**config.mk**
```make
export PLATFORM = asap7
export DESIGN_NAME = ddr3_lane_dly_ctrl
export DESIGN_NICKNAME = d
export VERILOG_FILES = /design/src/rtl/ddr3_lane_dly_pkg.sv /design/src/rtl/ddr3_dly_step_timer.sv /design/src/rtl/ddr3_lane_dly_ctrl.sv
export SDC_FILE = /design/constraint.sdc
export NUM_CORES = 1
export LEC_CHECK = 0
export BUFFER_PORTS_ARGS = -buffer_cell BUFx4_ASAP7_75t_R
export CORE_ASPECT_RATIO = 0.8
export CORE_MARGIN = 0.75
export CORE_UTILIZATION = 35
export CORNER = BC
export CTS_CLUSTER_DIAMETER = 5
export CTS_CLUSTER_SIZE = 28
export DETAILED_ROUTE_END_ITERATION = 6
export SLEW_MARGIN = 20
export SYNTH_ARGS = -nofsm -noshare
export SYNTH_HDL_FRONTEND = slang
export SYNTH_SLANG_ARGS = --single-unit
export TNS_END_PERCENT = 1
```
**constraint.sdc**
```tcl
# times in ps, capacitances in fF
create_clock -name FAB_CLK -period 835 [get_ports FAB_CLK]
set_input_delay 41.75 -clock FAB_CLK [delete_from_list [all_inputs] [get_ports FAB_CLK]]
set_output_delay 41.75 -clock FAB_CLK [all_outputs]
set_load 2 [all_outputs]
```
**src/rtl/ddr3_lane_dly_pkg.sv**
```systemverilog
// Shared encodings for the DDR3 lane delay-line controller.
package ddr3_lane_dly_pkg;

  localparam logic [1:0] OP_LOAD = 2'b00;
  localparam logic [1:0] OP_INC  = 2'b01;
  localparam logic [1:0] OP_DEC  = 2'b10;
  localparam logic [1:0] OP_SET  = 2'b11;

  localparam logic SEL_RX = 1'b0;
  localparam logic SEL_TX = 1'b1;

  // Range/step checking is combinational in the accept cycle, so it has no state.
  typedef enum logic [2:0] {
    ST_IDLE,
    ST_LOAD,
    ST_SETUP,
    ST_MOVE,
    ST_GAP,
    ST_DONE
  } dly_state_t;

endpackage

```
**src/rtl/ddr3_dly_step_timer.sv**
```systemverilog
// Loadable down-counter; expired is high while the count sits at zero.
module ddr3_dly_step_timer #(
  parameter int CNT_W = 2
) (
  input  logic             clk,
  input  logic             rst,
  input  logic             load,
  input  logic [CNT_W-1:0] load_val,
  output logic             expired
);

  logic [CNT_W-1:0] cnt;

  // Reload on request, otherwise count down and park at zero.
  always_ff @(posedge clk or posedge rst) begin
    if (rst) begin
      cnt <= '0;
    end else if (load) begin
      cnt <= load_val;
    end else if (cnt != '0) begin
      cnt <= cnt - 1'b1;
    end
  end

  assign expired = (cnt == '0);

endmodule

```
**src/rtl/ddr3_lane_dly_ctrl.sv**
```systemverilog
// Per-lane delay-line initiator: turns LOAD/STEP/SET commands into timed
// MOVE pulse trains and tracks the RX/TX DQS tap values.
module ddr3_lane_dly_ctrl
  import ddr3_lane_dly_pkg::*;
#(
  parameter int TAP_W       = 8,
  parameter int MAX_TAP     = 127,
  parameter int RX_LOAD_VAL = 1,
  parameter int TX_LOAD_VAL = 1,
  parameter int SETUP_CYC   = 1,
  parameter int MOVE_GAP    = 4
) (
  input  logic             FAB_CLK,
  input  logic             RESET,
  input  logic             CMD_VALID,
  output logic             CMD_READY,
  input  logic             CMD_SEL,
  input  logic [1:0]       CMD_OP,
  input  logic [TAP_W-1:0] CMD_VAL,
  output logic             DONE,
  output logic             ERR,
  output logic [TAP_W-1:0] RX_TAP,
  output logic [TAP_W-1:0] TX_TAP,
  output logic             DELAY_LINE_SEL,
  output logic             DELAY_LINE_LOAD,
  output logic             DELAY_LINE_DIRECTION,
  output logic             DELAY_LINE_MOVE,
  input  logic             RX_DELAY_LINE_OUT_OF_RANGE,
  input  logic             TX_DELAY_LINE_OUT_OF_RANGE
);

  localparam int TMR_MAX = (SETUP_CYC > MOVE_GAP) ? SETUP_CYC : MOVE_GAP;
  localparam int TMR_W   = (TMR_MAX < 2) ? 1 : $clog2(TMR_MAX);
  localparam logic [TMR_W-1:0] SETUP_LD = TMR_W'(SETUP_CYC - 1);
  localparam logic [TMR_W-1:0] GAP_LD   = TMR_W'(MOVE_GAP - 1);
  localparam logic [TAP_W-1:0] MAX_TAP_V = TAP_W'(MAX_TAP);
  localparam logic [TAP_W:0]   MAX_TAP_X = (TAP_W+1)'(MAX_TAP);
  localparam logic [TAP_W-1:0] RX_LD_V   = TAP_W'(RX_LOAD_VAL);
  localparam logic [TAP_W-1:0] TX_LD_V   = TAP_W'(TX_LOAD_VAL);

  dly_state_t       state;
  logic [TAP_W-1:0] pulse_cnt;
  logic [TAP_W-1:0] cur_tap;
  logic [TAP_W:0]   sum_ext;
  logic             chk_err;
  logic             chk_zero;
  logic             chk_dir;
  logic [TAP_W-1:0] chk_cnt;
  logic             accept;
  logic             go_setup;
  logic             line_oor;
  logic             tmr_load;
  logic [TMR_W-1:0] tmr_load_val;
  logic             tmr_expired;

  assign accept   = CMD_VALID && CMD_READY;
  assign go_setup = (CMD_OP != OP_LOAD) && !chk_err && !chk_zero;
  assign line_oor = (DELAY_LINE_SEL == SEL_TX) ? TX_DELAY_LINE_OUT_OF_RANGE
                                               : RX_DELAY_LINE_OUT_OF_RANGE;
  assign tmr_load     = (accept && go_setup) || (state == ST_MOVE);
  assign tmr_load_val = (state == ST_MOVE) ? GAP_LD : SETUP_LD;

  // Range check, direction and pulse count of the command being offered.
  always_comb begin
    cur_tap  = (CMD_SEL == SEL_TX) ? TX_TAP : RX_TAP;
    sum_ext  = {1'b0, cur_tap} + {1'b0, CMD_VAL};
    chk_err  = 1'b0;
    chk_zero = 1'b0;
    chk_dir  = 1'b0;
    chk_cnt  = '0;
    case (CMD_OP)
      OP_SET: begin
        if (CMD_VAL > MAX_TAP_V) begin
          chk_err = 1'b1;
        end else if (CMD_VAL == cur_tap) begin
          chk_zero = 1'b1;
        end else begin
          chk_dir = (CMD_VAL > cur_tap);
          chk_cnt = chk_dir ? (CMD_VAL - cur_tap) : (cur_tap - CMD_VAL);
        end
      end
      OP_INC: begin
        if (sum_ext > MAX_TAP_X) begin
          chk_err = 1'b1;
        end else if (CMD_VAL == '0) begin
          chk_zero = 1'b1;
        end else begin
          chk_dir = 1'b1;
          chk_cnt = CMD_VAL;
        end
      end
      OP_DEC: begin
        if (CMD_VAL > cur_tap) begin
          chk_err = 1'b1;
        end else if (CMD_VAL == '0) begin
          chk_zero = 1'b1;
        end else begin
          chk_cnt = CMD_VAL;
        end
      end
      default: ;
    endcase
  end

  ddr3_dly_step_timer #(
    .CNT_W (TMR_W)
  ) u_timer (
    .clk      (FAB_CLK),
    .rst      (RESET),
    .load     (tmr_load),
    .load_val (tmr_load_val),
    .expired  (tmr_expired)
  );

  // Command sequencer with registered handshake and delay-line strobes.
  always_ff @(posedge FAB_CLK or posedge RESET) begin
    if (RESET) begin
      state                <= ST_IDLE;
      CMD_READY            <= 1'b1;
      DONE                 <= 1'b0;
      ERR                  <= 1'b0;
      DELAY_LINE_SEL       <= 1'b0;
      DELAY_LINE_LOAD      <= 1'b0;
      DELAY_LINE_DIRECTION <= 1'b0;
      DELAY_LINE_MOVE      <= 1'b0;
    end else begin
      case (state)
        ST_IDLE: begin
          if (accept) begin
            CMD_READY      <= 1'b0;
            ERR            <= 1'b0;
            DELAY_LINE_SEL <= CMD_SEL;
            if (CMD_OP == OP_LOAD) begin
              DELAY_LINE_LOAD <= 1'b1;
              state           <= ST_LOAD;
            end else if (chk_err) begin
              DONE  <= 1'b1;
              ERR   <= 1'b1;
              state <= ST_DONE;
            end else if (chk_zero) begin
              DONE  <= 1'b1;
              state <= ST_DONE;
            end else begin
              DELAY_LINE_DIRECTION <= chk_dir;
              state                <= ST_SETUP;
            end
          end
        end
        ST_LOAD: begin
          DELAY_LINE_LOAD <= 1'b0;
          DONE            <= 1'b1;
          state           <= ST_DONE;
        end
        ST_SETUP: begin
          if (tmr_expired) begin
            DELAY_LINE_MOVE <= 1'b1;
            state           <= ST_MOVE;
          end
        end
        ST_MOVE: begin
          DELAY_LINE_MOVE <= 1'b0;
          state           <= ST_GAP;
        end
        ST_GAP: begin
          if (line_oor) begin
            DONE  <= 1'b1;
            ERR   <= 1'b1;
            state <= ST_DONE;
          end else if (tmr_expired) begin
            if (pulse_cnt != '0) begin
              DELAY_LINE_MOVE <= 1'b1;
              state           <= ST_MOVE;
            end else begin
              DONE  <= 1'b1;
              state <= ST_DONE;
            end
          end
        end
        ST_DONE: begin
          DONE      <= 1'b0;
          CMD_READY <= 1'b1;
          state     <= ST_IDLE;
        end
        default: state <= ST_IDLE;
      endcase
    end
  end

  // Remaining MOVE pulses of the current command.
  always_ff @(posedge FAB_CLK) begin
    if (accept) begin
      pulse_cnt <= chk_cnt;
    end else if (state == ST_MOVE) begin
      pulse_cnt <= pulse_cnt - 1'b1;
    end
  end

  // Tap shadows follow every LOAD and MOVE actually issued to the lane.
  always_ff @(posedge FAB_CLK or posedge RESET) begin
    if (RESET) begin
      RX_TAP <= RX_LD_V;
      TX_TAP <= TX_LD_V;
    end else if (state == ST_LOAD) begin
      if (DELAY_LINE_SEL == SEL_TX) TX_TAP <= TX_LD_V;
      else                          RX_TAP <= RX_LD_V;
    end else if (state == ST_MOVE) begin
      if (DELAY_LINE_SEL == SEL_TX)
        TX_TAP <= DELAY_LINE_DIRECTION ? (TX_TAP + 1'b1) : (TX_TAP - 1'b1);
      else
        RX_TAP <= DELAY_LINE_DIRECTION ? (RX_TAP + 1'b1) : (RX_TAP - 1'b1);
    end
  end

endmodule

```
**asap7_excerpts/config.mk**
```make
# Excerpt of asap7/config.mk
# A value set with ?= is a default, which the design's own settings replace.
export DONT_USE_CELLS          = *x1p*_ASAP7* *xp*_ASAP7*
export DONT_USE_CELLS          += SDF* ICG*
export IO_PLACER_H             ?= M4
export IO_PLACER_V             ?= M5
export PLACE_DENSITY ?= 0.60
export MIN_ROUTING_LAYER       ?= M2
export MIN_CLK_ROUTING_LAYER   ?= M4
export MAX_ROUTING_LAYER       ?= M7
```
**asap7_excerpts/tech.lef**
```lef
# Excerpt of asap7/lef/asap7_tech_1x_201209.lef
LAYER M1
  TYPE ROUTING ;
  DIRECTION VERTICAL ;
  PITCH 0.036 ;
  WIDTH 0.018 ;
END M1
LAYER M2
  TYPE ROUTING ;
  DIRECTION HORIZONTAL ;
  WIDTH 0.018 ;
  PITCH 0.045 0.036 ;
END M2
LAYER M3
  TYPE ROUTING ;
  DIRECTION VERTICAL ;
  PITCH 0.036 ;
  WIDTH 0.018 ;
END M3
LAYER M4
  TYPE ROUTING ;
  DIRECTION HORIZONTAL ;
  PITCH 0.048 ;
  WIDTH 0.024 ;
END M4
LAYER M5
  TYPE ROUTING ;
  DIRECTION VERTICAL ;
  PITCH 0.048 ;
  WIDTH 0.024 ;
END M5
LAYER M6
  TYPE ROUTING ;
  DIRECTION HORIZONTAL ;
  PITCH 0.064 ;
  WIDTH 0.032 ;
END M6
LAYER M7
  TYPE ROUTING ;
  DIRECTION VERTICAL ;
  PITCH 0.064 ;
  WIDTH 0.032 ;
  TYPE ROUTING ;
  DIRECTION VERTICAL ;
END M7
# Excerpt of asap7/lef/asap7sc7p5t_28_R_1x_220121a.lef
SITE asap7sc7p5t
  CLASS CORE ;
  SIZE 0.054 BY 0.270 ;
END asap7sc7p5t
```
**asap7_excerpts/setRC.tcl**
```tcl
# Excerpt of asap7/setRC.tcl
# Resistance in kohm and capacitance in fF, per um of wire. Final timing uses extracted values instead.
set_layer_rc -layer M2 -resistance 4.62311E-02 -capacitance 1.84542E-01
set_layer_rc -layer M3 -resistance 3.63251E-02 -capacitance 1.53955E-01
set_layer_rc -layer M4 -resistance 2.03083E-02 -capacitance 1.89434E-01
set_layer_rc -layer M5 -resistance 1.93005E-02 -capacitance 1.71593E-01
set_layer_rc -layer M6 -resistance 1.18619E-02 -capacitance 1.76146E-01
set_layer_rc -layer M7 -resistance 1.25311E-02 -capacitance 1.47030E-01
set_wire_rc -signal -resistance 3.23151E-02 -capacitance 1.73323E-01
set_wire_rc -clock -resistance 5.13971E-02 -capacitance 1.44549E-01
```
**asap7_excerpts/cells.lib**
```liberty
/* Excerpt of the cell library that the flow read, with its values unchanged. Cells: for some kinds
   of gate, the type with the most total area after synthesis (run 1). Some cells of the worst setup
   path after synthesis (run 1) are included. Some of that path's arcs have their delay table, with
   only the index points near the path's slews and loads. Where several tables fit an arc's edges,
   the slowest sets its delay; tables that set no delay on this path are left out. The other tables
   are samples, cut to their first index points. Units and nominal conditions, the same in each
   file, are given once. Everything else is left out. */
/* asap7/lib/NLDM/asap7sc7p5t_AO_RVT_FF_nldm_211120.lib.gz */
library (asap7sc7p5t_AO_RVT_FF_nldm_211120) {
  delay_model : table_lookup;
  capacitive_load_unit (1,ff);
  leakage_power_unit : "1pW";
  time_unit : "1ps";
  voltage_unit : "1V";
  input_threshold_pct_fall : 50;
  input_threshold_pct_rise : 50;
  nom_temperature : 0;
  nom_voltage : 0.77;
  output_threshold_pct_fall : 50;
  output_threshold_pct_rise : 50;
  slew_lower_threshold_pct_fall : 10;
  slew_lower_threshold_pct_rise : 10;
  slew_upper_threshold_pct_fall : 90;
  slew_upper_threshold_pct_rise : 90;
  operating_conditions (PVT_0P77V_0C) {
    process : 1;
    temperature : 0;
    voltage : 0.77;
  }
  lu_table_template (delay_template_7x7_x1) {
    variable_1 : input_net_transition;
    variable_2 : total_output_net_capacitance;
  }
  cell (AO21x1_ASAP7_75t_R) {
    area : 0.08748;
    leakage_power () {
      value : 82.0151;
    }
    pin (Y) {
      direction : output;
      function : "(A1 * A2) + (B)";
      max_capacitance : 46.08;
      timing () {
        related_pin : "B";
        timing_sense : positive_unate;
        timing_type : combinational;
        when : "(!A1 * A2)";
        cell_rise (delay_template_7x7_x1) {
          index_1 ("5, 10, 20");
          index_2 ("0.72, 1.44, 2.88");
          values ( \
            "10.343, 12.4777, 16.3956", \
            "11.8318, 13.9384, 17.8686", \
            "13.9533, 16.1035, 20.0729" \
          );
        }
      }
    }
    pin (A1) {
      direction : input;
      capacitance : 0.620008;
      rise_capacitance : 0.620008;
      fall_capacitance : 0.611597;
    }
    pin (A2) {
      direction : input;
      capacitance : 0.634173;
      rise_capacitance : 0.634173;
      fall_capacitance : 0.634001;
    }
    pin (B) {
      direction : input;
      capacitance : 0.634463;
      rise_capacitance : 0.626818;
      fall_capacitance : 0.634463;
    }
  }
}
/* asap7/lib/NLDM/asap7sc7p5t_INVBUF_RVT_FF_nldm_220122.lib.gz */
library (asap7sc7p5t_INVBUF_RVT_FF_nldm_211120) {
  lu_table_template (delay_template_7x7_x1) {
    variable_1 : input_net_transition;
    variable_2 : total_output_net_capacitance;
  }
  cell (BUFx2_ASAP7_75t_R) {
    area : 0.0729;
    pin (Y) {
      direction : output;
      function : "A";
      max_capacitance : 92.16;
      timing () {
        related_pin : "A";
        timing_sense : positive_unate;
        timing_type : combinational;
        cell_fall (delay_template_7x7_x1) {
          index_1 ("20, 40");
          index_2 ("2.88, 5.76, 11.52");
          values ( \
            "20.3794, 24.1683, 31.066", \
            "25.2633, 29.1814, 36.1697" \
          );
        }
      }
    }
    pin (A) {
      direction : input;
      capacitance : 0.577042;
      rise_capacitance : 0.577042;
      fall_capacitance : 0.576706;
    }
  }
  cell (INVx1_ASAP7_75t_R) {
    area : 0.04374;
    leakage_power () {
      value : 32.6162;
    }
    pin (Y) {
      direction : output;
      function : "!A";
      max_capacitance : 46.08;
      timing () {
        related_pin : "A";
        timing_sense : negative_unate;
        timing_type : combinational;
        cell_fall (delay_template_7x7_x1) {
          index_1 ("40, 80");
          index_2 ("1.44, 2.88, 5.76");
          values ( \
            "13.0167, 18.6943, 27.2499", \
            "16.525, 24.021, 35.6269" \
          );
        }
      }
    }
    pin (A) {
      direction : input;
      capacitance : 0.683716;
      rise_capacitance : 0.683678;
      fall_capacitance : 0.683716;
    }
  }
}
/* asap7/lib/NLDM/asap7sc7p5t_SIMPLE_RVT_FF_nldm_211120.lib.gz */
library (asap7sc7p5t_SIMPLE_RVT_FF_nldm_250407) {
  lu_table_template (delay_template_7x7) {
    variable_1 : input_net_transition;
    variable_2 : total_output_net_capacitance;
  }
  power_lut_template (power_template_7x7) {
    variable_1 : input_transition_time;
    variable_2 : total_output_net_capacitance;
  }
  cell (AND2x2_ASAP7_75t_R) {
    area : 0.08748;
    cell_leakage_power : 91.3895;
    leakage_power () {
      value : 91.3895;
    }
    pin (Y) {
      direction : output;
      function : "(A * B)";
      max_capacitance : 92.16;
      internal_power () {
        related_pin : "B";
        rise_power (power_template_7x7) {
          index_1 ("5, 10");
          index_2 ("1.44, 2.88, 5.76");
          values ( \
            "0.577474, 0.596758, 0.615319", \
            "0.568742, 0.585598, 0.606037" \
          );
        }
      }
    }
    pin (A) {
      direction : input;
      capacitance : 0.565527;
      rise_capacitance : 0.565527;
      fall_capacitance : 0.554236;
    }
    pin (B) {
      direction : input;
      capacitance : 0.577011;
      rise_capacitance : 0.576139;
      fall_capacitance : 0.577011;
    }
  }
  cell (AND4x1_ASAP7_75t_R) {
    area : 0.10206;
    pin (Y) {
      direction : output;
      function : "(A * B * C * D)";
      max_capacitance : 46.08;
      timing () {
        related_pin : "D";
        timing_sense : positive_unate;
        timing_type : combinational;
        cell_rise (delay_template_7x7) {
          index_1 ("40, 80, 160");
          index_2 ("0.72, 1.44");
          values ( \
            "24.6138, 27.5692", \
            "26.7493, 29.7651", \
            "29.9204, 33.1069" \
          );
        }
      }
    }
    pin (A) {
      direction : input;
      capacitance : 0.65759;
      rise_capacitance : 0.656388;
      fall_capacitance : 0.65759;
    }
    pin (B) {
      direction : input;
      capacitance : 0.613859;
      rise_capacitance : 0.613859;
      fall_capacitance : 0.603316;
    }
    pin (C) {
      direction : input;
      capacitance : 0.612111;
      rise_capacitance : 0.612111;
      fall_capacitance : 0.600632;
    }
    pin (D) {
      direction : input;
      capacitance : 0.630056;
      rise_capacitance : 0.630056;
      fall_capacitance : 0.617848;
    }
  }
  cell (FAx1_ASAP7_75t_R) {
    area : 0.20412;
    pin (CON) {
      direction : output;
      function : "(!A * !B) + (!A * !CI) + (!B * !CI)";
      max_capacitance : 46.08;
      timing () {
        related_pin : "CI";
        timing_sense : negative_unate;
        timing_type : combinational;
        when : "(A * !B)";
        cell_fall (delay_template_7x7) {
          index_1 ("10, 20, 40, 80, 160");
          index_2 ("0.72, 1.44, 2.88");
          values ( \
            "12.4386, 15.5025, 21.48", \
            "15.3452, 18.5059, 24.4997", \
            "19.2568, 23.4233, 30.4684", \
            "24.2047, 29.6151, 38.8998", \
            "30.1801, 37.2975, 49.3791" \
          );
        }
      }
      timing () {
        related_pin : "CI";
        timing_sense : negative_unate;
        timing_type : combinational;
        when : "(!A * B)";
        cell_rise (delay_template_7x7) {
          index_1 ("5, 10, 20, 40");
          index_2 ("0.72, 1.44, 2.88");
          values ( \
            "13.4748, 17.357, 24.9282", \
            "14.9002, 18.8075, 26.4331", \
            "17.9819, 21.8717, 29.5052", \
            "23.0376, 27.7676, 35.8551" \
          );
        }
      }
    }
    pin (SN) {
      direction : output;
      function : "(A * B * !CI) + (A * !B * CI) + (!A * B * CI) + (!A * !B * !CI)";
      max_capacitance : 46.08;
    }
    pin (A) {
      direction : input;
      capacitance : 2.04328;
      rise_capacitance : 2.04328;
      fall_capacitance : 2.0414;
    }
    pin (B) {
      direction : input;
      capacitance : 2.24198;
      rise_capacitance : 2.23871;
      fall_capacitance : 2.24198;
    }
    pin (CI) {
      direction : input;
      capacitance : 1.65129;
      rise_capacitance : 1.64904;
      fall_capacitance : 1.65129;
    }
  }
  cell (XNOR2x2_ASAP7_75t_R) {
    area : 0.16038;
    cell_leakage_power : 154.365;
    leakage_power () {
      value : 154.365;
    }
    pin (Y) {
      direction : output;
      function : "(A * B) + (!A * !B)";
      max_capacitance : 92.16;
    }
    pin (A) {
      direction : input;
      capacitance : 1.08224;
      rise_capacitance : 1.07583;
      fall_capacitance : 1.08224;
    }
    pin (B) {
      direction : input;
      capacitance : 1.01434;
      rise_capacitance : 1.01434;
      fall_capacitance : 0.918217;
    }
  }
}
/* asap7/lib/NLDM/asap7sc7p5t_SEQ_RVT_FF_nldm_220123.lib */
library (asap7sc7p5t_SEQ_RVT_FF_nldm_220123) {
  lu_table_template (delay_template_7x7) {
    variable_1 : input_net_transition;
    variable_2 : total_output_net_capacitance;
  }
  power_lut_template (passive_power_template_7x1) {
    variable_1 : input_transition_time;
  }
  cell (DFFASRHQNx1_ASAP7_75t_R) {
    area : 0.37908;
    leakage_power () {
      value : 190.671;
    }
    pin (QN) {
      direction : output;
      function : "IQN";
      max_capacitance : 46.08;
      timing () {
        related_pin : "CLK";
        timing_sense : non_unate;
        timing_type : rising_edge;
        cell_fall (delay_template_7x7) {
          index_1 ("5, 10");
          index_2 ("2.88, 5.76");
          values ( \
            "46.7566, 56.3899", \
            "48.2945, 57.9249" \
          );
        }
      }
    }
    pin (CLK) {
      direction : input;
      capacitance : 0.503152;
      rise_capacitance : 0.503152;
      fall_capacitance : 0.502958;
      internal_power () {
        when : "(!D * !RESETN * !SETN * !QN)";
        rise_power (passive_power_template_7x1) {
          index_1 ("5, 10, 20");
          values ( \
            "0.3345, 0.32966, 0.324972" \
          );
        }
      }
    }
    pin (D) {
      direction : input;
      capacitance : 0.623429;
      rise_capacitance : 0.623429;
      fall_capacitance : 0.620511;
    }
    pin (RESETN) {
      direction : input;
      capacitance : 0.802909;
      rise_capacitance : 0.802909;
      fall_capacitance : 0.800303;
    }
    pin (SETN) {
      direction : input;
      capacitance : 1.16446;
      rise_capacitance : 1.16211;
      fall_capacitance : 1.16446;
    }
    ff (IQN,IQNN) {
      clear : "!SETN";
      clocked_on : "CLK";
      next_state : "!D";
      preset : "!RESETN";
    }
  }
}
```
Word level (Yosys, flattened, before mapping)
Cells that the tools add are included.
{"block": "word_totals", "reg_bits": 36, "in_bits": 16, "output_inout_bits": 23, "elab_cells": 154}
{"block": "classes", "add_sub_neg": 9, "magnitude_cmp": 3, "n_eq_ne": 24, "muxes": 71, "bitwise": 3, "reduce_logical": 32}
{"cell": "two-way mux 8 bit", "count": 19}
{"cell": "two-way mux 1 bit", "count": 31}
{"cell": "two-way mux 3 bit", "count": 8}
{"cell": "!= test 2 bit (second input constant)", "count": 12}
{"cell": "case mux 8 bit (3 select lines)", "count": 1}
{"cell": "subtractor 8 x 1 -> 8 bit (second input constant)", "count": 3}
{"cell": "adder 8 x 1 -> 8 bit (second input constant)", "count": 2}
{"cell": "nonzero test 2 bit", "count": 8}
{"cell": "subtractor 8 bit", "count": 2}
{"cell": "case mux 3 bit (5 select lines)", "count": 1}
{"cell": "AND reduction 3 bit", "count": 5}
{"cell": "AND reduction 5 bit", "count": 2}
{"cell": "adder 8 x 8 -> 9 bit", "count": 1}
{"cell": "> comparator 9 x 7 -> 1 bit (second input constant)", "count": 1}
{"cell": "!= test 3 bit (second input constant)", "count": 3}
{"cell": "case mux 1 bit (3 select lines)", "count": 3}
{"cell": "== test 8 bit", "count": 1}
{"cell": "> comparator 8 x 7 -> 1 bit (second input constant)", "count": 1}
{"cell": "> comparator 8 bit", "count": 1}
{"cell": "logical NOT 8 bit", "count": 1}
{"cell": "case mux 1 bit (2 select lines)", "count": 4}
{"cell": "nonzero test 8 bit", "count": 1}
{"cell": "== test 3 x 2 -> 1 bit (second input constant)", "count": 2}
{"cell": "== test 3 bit (second input constant)", "count": 2}
{"cell": "16 further kinds", "count": 27}

Longest topological paths before layout
Gate-level depths: netlist (run 1).
{"block": "logic_depth", "ltp_word": 11, "mapped_depth": 12, "mapped_depth_nobuf": 11}

By module
From an unflattened synthesis (run 1), not the netlist that was laid out.
{"block": "hier_totals", "hier_cells": 392, "hier_area_um2": 48.668}
{"module": "ddr3_lane_dly_ctrl", "instances": 1, "cells_each": 381, "area_each_um2": 47.006, "seq_area_each_um2": 12.189}
{"module": "ddr3_dly_step_timer", "instances": 1, "cells_each": 11, "area_each_um2": 1.662, "seq_area_each_um2": 0.758}

Worst setup path after synthesis (run 1)
Ideal clock, no wire load.
{"block": "synth_path", "path_kind": "reg2reg", "from": "register DELAY_LINE_DIRECTION", "to": "register RX_TAP[7]", "setup_ps": 14.7, "arrival_time_ps": 323.3, "setup_slack_ps": 496.9, "stages_incl_launch_ff": 13, "path_buffers": 1, "synth_period_minus_slack_ps": 338.1, "cell_sequence": "DFFASRHQNx1 BUFx2 INVx1 FAx1 INVx1 FAx1 FAx1 INVx1 FAx1 AND4x1 AO21x1 AND3x1 AO21x1"}
{"block": "synth_between", "elab_chain_cells": 4}
{"element": "from (decl)", "line": "ddr3_lane_dly_ctrl.sv:26", "rtl": "output logic DELAY_LINE_DIRECTION,"}
{"element": "from (signal assigned)", "line": "ddr3_lane_dly_ctrl.sv:144", "rtl": "DELAY_LINE_DIRECTION <= chk_dir;"}
{"element": "two-way mux 8 bit", "line": "ddr3_lane_dly_ctrl.sv:210", "rtl": "RX_TAP <= DELAY_LINE_DIRECTION ? (RX_TAP + 1'b1) : (RX_TAP - 1'b1);"}
{"element": "two-way mux 8 bit", "line": "ddr3_lane_dly_ctrl.sv:207", "rtl": "if (DELAY_LINE_SEL == SEL_TX)"}
{"element": "two-way mux 8 bit", "line": "ddr3_lane_dly_ctrl.sv:206", "rtl": "end else if (state == ST_MOVE) begin"}
{"element": "two-way mux 8 bit", "line": "ddr3_lane_dly_ctrl.sv:203", "rtl": "end else if (state == ST_LOAD) begin"}
{"element": "to (signal assigned)", "line": "ddr3_lane_dly_ctrl.sv:210"}
{"element": "to (decl)", "line": "ddr3_lane_dly_ctrl.sv:22", "rtl": "output logic [TAP_W-1:0] RX_TAP,"}
No other way between the ends. The select of a mux whose other input is x is not followed.
A chain may end at the register's enable or synchronous reset.

Worst setup path in the final report (run 1)
Same ends and word-level chain as after synthesis.

The excerpt's cells in the synthesized netlist (run 1)
{"cell_type": "DFFASRHQNx1", "count": 28, "area_um2": 10.614}
{"cell_type": "AND2x2", "count": 35, "area_um2": 3.062}
{"cell_type": "INVx1", "count": 60, "area_um2": 2.624}
{"cell_type": "XNOR2x2", "count": 16, "area_um2": 2.566}
{"cell_type": "AO21x1", "count": 29, "area_um2": 2.537}
{"cell_type": "FAx1", "count": 6, "area_um2": 1.225}
{"cell_type": "BUFx2", "count": 16, "area_um2": 1.166}
{"cell_type": "AND4x1", "count": 5, "area_um2": 0.510}
{"cell_type": "types not in the excerpt (40)", "count": 253, "area_um2": 30.705}
{"cell_type": "all cells", "count": 448, "area_um2": 55.010}

Cell delays on the worst setup path before layout (run 1)
Ideal clock, no wire load.
{"block": "synth_launch", "path_kind": "reg2reg", "launch_clk_at_ps": 0.0}
{"cell_type": "DFFASRHQNx1", "pins": "CLK->QN", "edge_in_out": "rise->fall", "in_slew_ps": 0.0, "fanout": 3, "load_cap_fF": 5.06, "cell_delay_ps": 52.5, "out_arrival_ps": 52.5}
{"cell_type": "BUFx2", "pins": "A->Y", "edge_in_out": "fall->fall", "in_slew_ps": 37.2, "fanout": 9, "load_cap_fF": 6.79, "cell_delay_ps": 29.7, "out_arrival_ps": 82.2}
{"cell_type": "INVx1", "pins": "A->Y", "edge_in_out": "fall->rise", "in_slew_ps": 20.5, "fanout": 8, "load_cap_fF": 12.12, "cell_delay_ps": 40.4, "out_arrival_ps": 122.7}
{"cell_type": "FAx1", "pins": "CI->CON", "edge_in_out": "rise->fall", "in_slew_ps": 73.6, "fanout": 1, "load_cap_fF": 0.68, "cell_delay_ps": 23.2, "out_arrival_ps": 145.8}
{"cell_type": "INVx1", "pins": "A->Y", "edge_in_out": "fall->rise", "in_slew_ps": 31.4, "fanout": 1, "load_cap_fF": 1.65, "cell_delay_ps": 14.5, "out_arrival_ps": 160.4}
{"cell_type": "FAx1", "pins": "CI->CON", "edge_in_out": "rise->fall", "in_slew_ps": 17.7, "fanout": 1, "load_cap_fF": 1.65, "cell_delay_ps": 18.7, "out_arrival_ps": 179.1}
{"cell_type": "FAx1", "pins": "CI->CON", "edge_in_out": "fall->rise", "in_slew_ps": 38.4, "fanout": 3, "load_cap_fF": 2.42, "cell_delay_ps": 32.8, "out_arrival_ps": 211.8}
{"cell_type": "INVx1", "pins": "A->Y", "edge_in_out": "rise->fall", "in_slew_ps": 47.5, "fanout": 1, "load_cap_fF": 1.65, "cell_delay_ps": 14.6, "out_arrival_ps": 226.4}
{"cell_type": "FAx1", "pins": "CI->CON", "edge_in_out": "fall->rise", "in_slew_ps": 18.3, "fanout": 3, "load_cap_fF": 2.75, "cell_delay_ps": 28.3, "out_arrival_ps": 254.7}
{"cell_type": "AND4x1", "pins": "D->Y", "edge_in_out": "rise->rise", "in_slew_ps": 49.7, "fanout": 1, "load_cap_fF": 0.63, "cell_delay_ps": 24.7, "out_arrival_ps": 279.4}
{"cell_type": "AO21x1", "pins": "B->Y", "edge_in_out": "rise->rise", "in_slew_ps": 10.3, "fanout": 2, "load_cap_fF": 1.72, "cell_delay_ps": 14.8, "out_arrival_ps": 294.2}
{"cell_type": "AND3x1", "pins": "C->Y", "edge_in_out": "rise->rise", "in_slew_ps": 13.6, "fanout": 1, "load_cap_fF": 0.63, "cell_delay_ps": 17.9, "out_arrival_ps": 312.1}
{"cell_type": "AO21x1", "pins": "B->Y", "edge_in_out": "rise->rise", "in_slew_ps": 8.9, "fanout": 1, "load_cap_fF": 0.62, "cell_delay_ps": 11.2, "out_arrival_ps": 323.3}
{"block": "synth_capture", "arrival_time_ps": 323.3, "required_time_ps": 820.3, "setup_slack_ps": 496.9}

==> metrics.cfg, run 1 <==
[cts]
clk_path_buf_depth = 2
path_clk_slew_ps = 19
htreeDepth = 2
postCtsSetupRepairBufs = 0
post_cts_resized = 0
clk_latency_ps = 43
cts_buffers = 5
cts_hold_buf = 0
cts_root_buf = BUFx4
cts.sinks = 36
cts_tree = done

[global_routing]
grt_use_total_pct = 7.85
grt_max_degree = 29
grt_pass1_wl_mm = 2.04
grt_pass1_vias = 4010
grt-ovfl-total = 0

[worst_hold_path]
hold_path_class = in -> reg
hold_path_startpoint = CMD_VAL[3]

[timing]
drv_slew = 0
rsz0062_at_grt = false
fin_tns_setup_ps = 0
clock_skew_ps = 2.91
final_hold_viol_count = 0
period_minus_slack_ps = 364
fin_crit_sh_pct = 43.6
worst_slew_pin_slew_ps = 192
fmaxAchievable_mhz = 2750
setup_violations = 0
relSlewSlack_pct = 39.9

[synthesis]
syn_area_um2 = 55.0
synth_commonest_cells = 60 x INVx1, 35 x AND2x2, 29 x AO21x1
synth_area_leader_cell = DFFASRHQNx1
yosysTopAreaCellShare_pct = 19.3
avgSynthCellArea_um2 = 0.123
ys_seq_area_share_pct = 23.5
ys_ff_latch = 36
postSynthCellCount = 448
synth_most_common_cell = INVx1
ys_async_sr_fraction_pct = 77.8
yosysWarnings = 1
synth_cell_types = 48
synthTopCellsByArea = DFFASRHQNx1 19%, AND2x2 5.6%, INVx1 4.8%
dominantRegCellSynth = DFFASRHQNx1

[power_and_ir_drop]
cellPowerDensity_nw_per_um2 = 9880
ir_worst_vdd_mv = 2.96
p_sw_uw = 263
seqPwrFrac_pct = 24.4
p_sw_share_pct = 43.5
p_int_uw = 342
p_comb_share_pct = 66.3
leakagePower_nw = 36.4
clkPwrFrac_pct = 9.3

[finish]
num_antenna_cells = 0
final_util_pct = 39.6
drive_above_1_share_pct = 38.3
fin_nets = 517
syn_to_final_growth_pct = 11.3

[placement]
port_buffers = 38
dp_hpwl_mm = 1.01
gp_congestion = 0.591

[critical_path]
cp_cell_sequence = INVx1, FAx1, INVx1, FAx1, FAx1, INVx1, FAx1, AND4x1, AO21x1, AND3x1, AO21x1
r2r_slack_ps = 471
startpoint = DELAY_LINE_DIRECTION$_DFFE_PP0P_
reg2reg_from = DELAY_LINE_DIRECTION$_DFFE_PP0P_
critPathSlowestCell = DFFASRHQNx1
worstPathArrival_ps = 394
cpMostUsedCell = FAx1
crit_required_ps = 866
slowest_delay_ps = 77
cp_max_fo = 11
crit_path_end_kind = register
worstSetupPathType = reg -> reg
worst_setup_path_start_kind = register

[die]
std_cell_rows = 41
initial_utilization_pct = 35.5
die_y_um = 12.7
core_um2 = 155
die_w_um = 15.5
num_io_pins = 39
die_area_um2 = 197

[drt]
wirelength_mm = 1.26
drc_errors = 0
drt-vias-per-instance = 7.60
drtAntennaViolNets = 0
drtIter0Drc = 92
vias = 4395
wl_per_cell_um = 2.17
dr.pass1.iters = 4

[run]
drv_cap = 0

[run_status]
status = complete, no violations

-- cells by family (layout without fill, tap and decap cells) --
family	count (synthesis)	count (layout)	share of synthesized area, %
DFF	36	36	23.5
xor gates and xnor gates	22	22	6.52
adders and majority gates	23	23	6.28
other	1	28	0.0795
and+or+nand+nor	137	137	23.4
AOI/OAI and AO/OA	143	143	31.1
buffers and inverters	86	107	9.09
-- worst max-delay path, delay by kind of cell, from the launching register on --
kind	cells	cell delay, ps
compound gates	2	27
flops	1	77
simple gates	2	44
fa+ha+maj	4	112
buf+inv	3	90
-- cell type report --
class                           instances  area [um^2]
Clock buffer                            7        0.977
Clock inverter                          1        0.102
Fill cell                             831         93.6
Inverter                               61         2.70
Multi-Input combinational cell        325         37.0
Sequential cell                        36         12.9
Tap cell                               82         2.39
Tie cell                               28         1.22
Timing Repair Buffer                   38         3.88
-- registers in the layout, summed over array words and instances (netlist names) --
name,flops
pulse_cnt,8
state,3
CMD_READY,1
DELAY_LINE_SEL,1
DONE,1
DELAY_LINE_MOVE,1
DELAY_LINE_DIRECTION,1
RX_TAP,8
DELAY_LINE_LOAD,1
ERR,1
TX_TAP,8
u_timer.cnt,2
-- metrics by stage --
stage                     cells  hold slack [ps]  setup slack, ps  power, mW  area, um^2
after detailed placement    570             40.5              471      0.550        60.2
after global routing        578             27.1              458      0.630        61.2
after floorplan             475             38.3              497      0.493        56.2
after CTS                   578             25.4              473      0.606        61.2
after global placement      570             39.6              473      0.548        60.2
final                       578             26.0              471      0.605        61.2
-- path summary, 6_finish.rpt --
kind / end / cells after the start
max in group asynchronous: TX_TAP[0]$_DFFE_PP1P_ / 2
worst min register to register: DELAY_LINE_MOVE$_DFFE_PP0P_ / 1
worst max-delay path: RX_TAP[7]$_DFFE_PP0P_ / 11
min in group asynchronous: state[1]$_DFFE_PP0P_ / 2
worst min-delay path: pulse_cnt[3]$_DFFE_PP_ / 3
worst max register to register: RX_TAP[7]$_DFFE_PP0P_ / 11
-- cell usage in the layout (no fill, tap or decap), drive strengths merged, types with 3 or more instances in the layout --
cell / synthesis / layout
AO211: 6 / 6
OA211: 16 / 16
AO22: 5 / 5
AO221: 9 / 9
OAI21: 12 / 12
NOR3: 3 / 3
BUF: 25 / 45
NAND2: 27 / 27
OR2: 6 / 6
XOR2: 3 / 3
NOR2: 7 / 7
AND3: 23 / 23
XNOR2: 19 / 19
OR4: 9 / 9
AOI21: 11 / 11
TIEHI: 1 / 28
AO21: 37 / 37
MAJ: 17 / 17
OR3: 15 / 15
DFFASRHQN: 28 / 28
AND4: 6 / 6
INV: 61 / 62
DFFHQN: 8 / 8
OA21: 23 / 23
AO32: 12 / 12
AND2: 38 / 38
FA: 6 / 6
AOI22: 4 / 4
-- power by group through the flow --
stage | clock network, mW | registers, mW | logic [mW]
floorplan | 0 | 0.130 | 0.363
global placement | 0 | 0.149 | 0.399
detailed placement | 0 | 0.150 | 0.400
CTS | 0.0569 | 0.148 | 0.401
global route | 0.0586 | 0.151 | 0.420
finish | 0.0563 | 0.148 | 0.401
-- routing by layer --
layer	routed length, um	track usage, %
M7	0	0
M3	565	14.3
M5	12	0.735
M4	150	2.36
M2	528	21.0
M6	0	0
Power figures use the tool's default switching activity.
==> inputs of run 2 (changes only) <==
==> constraint.sdc (replaced) <==
# times in ps, capacitances in fF
create_clock -name FAB_CLK -period 350 [get_ports FAB_CLK]
set_input_delay 17.5 -clock FAB_CLK [delete_from_list [all_inputs] [get_ports FAB_CLK]]
set_output_delay 17.5 -clock FAB_CLK [all_outputs]
set_load 2 [all_outputs]
==> run 2 against run 1 <==
Net effect: flip-flop and latch count stayed put; non-clock buffer count is 11 higher; clock power is 68% higher; core utilization is 0.38 points higher; critical endpoint is now DONE$_DFFE_PP0P_; sequential share of layout area is 0.20 points lower; setup slack worse by 440 ps; critical path type unchanged; routed wire length is 2.9% higher; design area is 0.95% higher; clock skew is 0.29 ps higher; critical path depth is 1 lower; global-route usage is 0.061 points higher.
==> metrics.cfg, run 2 (synthesized netlist as in run 1, its figures left out) <==
[run_status]
status = complete, no violations

[finish]
stdcell_area_um2 = 61.8
drive_above_1_share_pct = 39.4
reg.largest.list = RX_TAP: 8 flops, TX_TAP: 8 flops, pulse_cnt: 8 flops
syn_to_final_growth_pct = 12.4
num_antenna_cells = 0
fin_nets = 528
final_common_cell = INVx1
final_cell_mix = 61 x INVx1, 43 x BUFx4, 35 x AND2x2

[cts]
path_clk_slew_ps = 17
cts_buffers = 5
clk_path_buf_depth = 2
postCtsSetupRepairBufs = 0
clk_latency_ps = 43
post_cts_resized = 0
cts.sinks = 36
cts_hold_buf = 0
cts_root_buf = BUFx4
cts_tree = done
htreeDepth = 2

[global_routing]
grt_max_degree = 23
grt_use_total_pct = 7.91
grt_pass1_wl_mm = 2.02
grt-ovfl-total = 0
grt_pass1_vias = 3931

[timing]
period_minus_slack_ps = 318
fin_crit_sh_pct = 91.0
final_hold_viol_count = 0
worst_slew_pin_slew_ps = 153
fin_ws_ps = 31.6
fin_tns_setup_ps = 0
clock_skew_ps = 3.20
hold_slack_ps = 2.87
rsz0062_at_grt = false
drv_slew = 0
setup_violations = 0
fmaxAchievable_mhz = 3140
relSlewSlack_pct = 52.2

[run]
drv_cap = 0

[power_and_ir_drop]
p_sw_uw = 631
cellPowerDensity_nw_per_um2 = 23100
seqPwrFrac_pct = 22.6
leakagePower_nw = 37.0
clkPwrFrac_pct = 6.6
p_int_uw = 800
ir_worst_vdd_mv = 6.24
p_sw_share_pct = 44.1
p_comb_share_pct = 70.8

[critical_path]
worstSetupPathType = reg -> reg
crit_path_end_kind = register
cp_max_fo = 10
worstPathArrival_ps = 348
worst_setup_path_start_kind = register
crit_required_ps = 380

[placement]
port_buffers = 38
dp_hpwl_mm = 1.04
gp_congestion = 0.584
placed_area_um2 = 61.1
pre_cts_slack_ps = 30.5

[die]
initial_utilization_pct = 35.5
die_area_um2 = 197
die_w_um = 15.5
std_cell_rows = 41
num_io_pins = 39
die_y_um = 12.7
core_um2 = 155

[drt]
vias = 4393
drtIter0Drc = 135
wirelength_mm = 1.29
dr.pass1.iters = 4
drtAntennaViolNets = 0
wl_per_cell_um = 2.20
drc_errors = 0
drt-vias-per-instance = 7.46

[worst_hold_path]
hold_path_class = in -> reg

## run 2: cell count changes in the layout (fill, tap and decap cells not counted)
cell,previous run,this run
BUFx3,0,11
BUFx12,2,0
BUFx2,0,1
INVx1,60,61
INVx3,1,2
INVx5,1,0
## run 2: layer usage
| layer | global-route usage (%) | vias up | routed length (um) |
|---|---|---|---|
| M5 | 1.09 | 0 | 17 |
| M4 | 2.28 | 24 | 131 |
| M6 | 0 | 0 | 0 |
| M2 | 20.1 | 2448 | 553 |
| M1 | - | 1648 | - |
| M3 | 15.0 | 273 | 591 |
| M7 | 0 | - | 0 |
## run 2: cell type report
| type | instances | area (um^2) |
|---|---|---|
| fillers | 802 | 93.0 |
| multi-input cells | 325 | 37.0 |
| flip-flops and latches | 36 | 12.9 |
| repair buffers | 49 | 4.84 |
| inverters | 61 | 2.70 |
| well taps | 82 | 2.39 |
| tie cells | 28 | 1.22 |
| clock buffers | 6 | 0.583 |
| clock inverters | 2 | 0.117 |
## run 2: path summary, 6_finish.rpt
check | to | from | slack, ps | cells past startpoint
worst max-delay path | DONE$_DFFE_PP0P_ | TX_TAP[1]$_DFFE_PP0P_ | 32 | 10
worst min-delay path | pulse_cnt[3]$_DFFE_PP_ | CMD_VAL[3] | 3 | 3
worst max register to register | DONE$_DFFE_PP0P_ | TX_TAP[1]$_DFFE_PP0P_ | 32 | 10
worst min register to register | DELAY_LINE_MOVE$_DFFE_PP0P_ | DELAY_LINE_MOVE$_DFFE_PP0P_ | 40 | 1
max in group asynchronous | ERR$_DFFE_PP0P_ | RESET | 276 | 3
min in group asynchronous | DELAY_LINE_MOVE$_DFFE_PP0P_ | RESET | 13 | 2
## run 2: metrics by stage
step | instances | utilization (%) | power [mW]
global route | 589 | 39.9 | 1.48
global placement | 581 | 39.5 | 1.33
floorplan | 475 | - | 1.18
detailed placement | 581 | 39.5 | 1.34
CTS | 589 | 39.9 | 1.43
finish | 589 | 39.9 | 1.43
## run 2: worst max-delay path: stages (launching register included)
cell and delay (ps):
DFFASRHQNx1 56, OA211x2 36, AO211x2 19, OA31x2 23, AO32x2 34, OAI21x1 20, AO21x2 23, AO22x2 26
AO221x1 30, AND3x1 21, OA22x2 17
## run 2: power by group through the flow
stage / Clock, mW / Sequential, mW / Combinational [mW]
finish: 0.0948 / 0.323 / 1.01
detailed placement: 0 / 0.328 / 1.01
global placement: 0 / 0.327 / 1.01
CTS: 0.0959 / 0.324 / 1.01
global route: 0.101 / 0.329 / 1.05
floorplan: 0 / 0.311 / 0.865
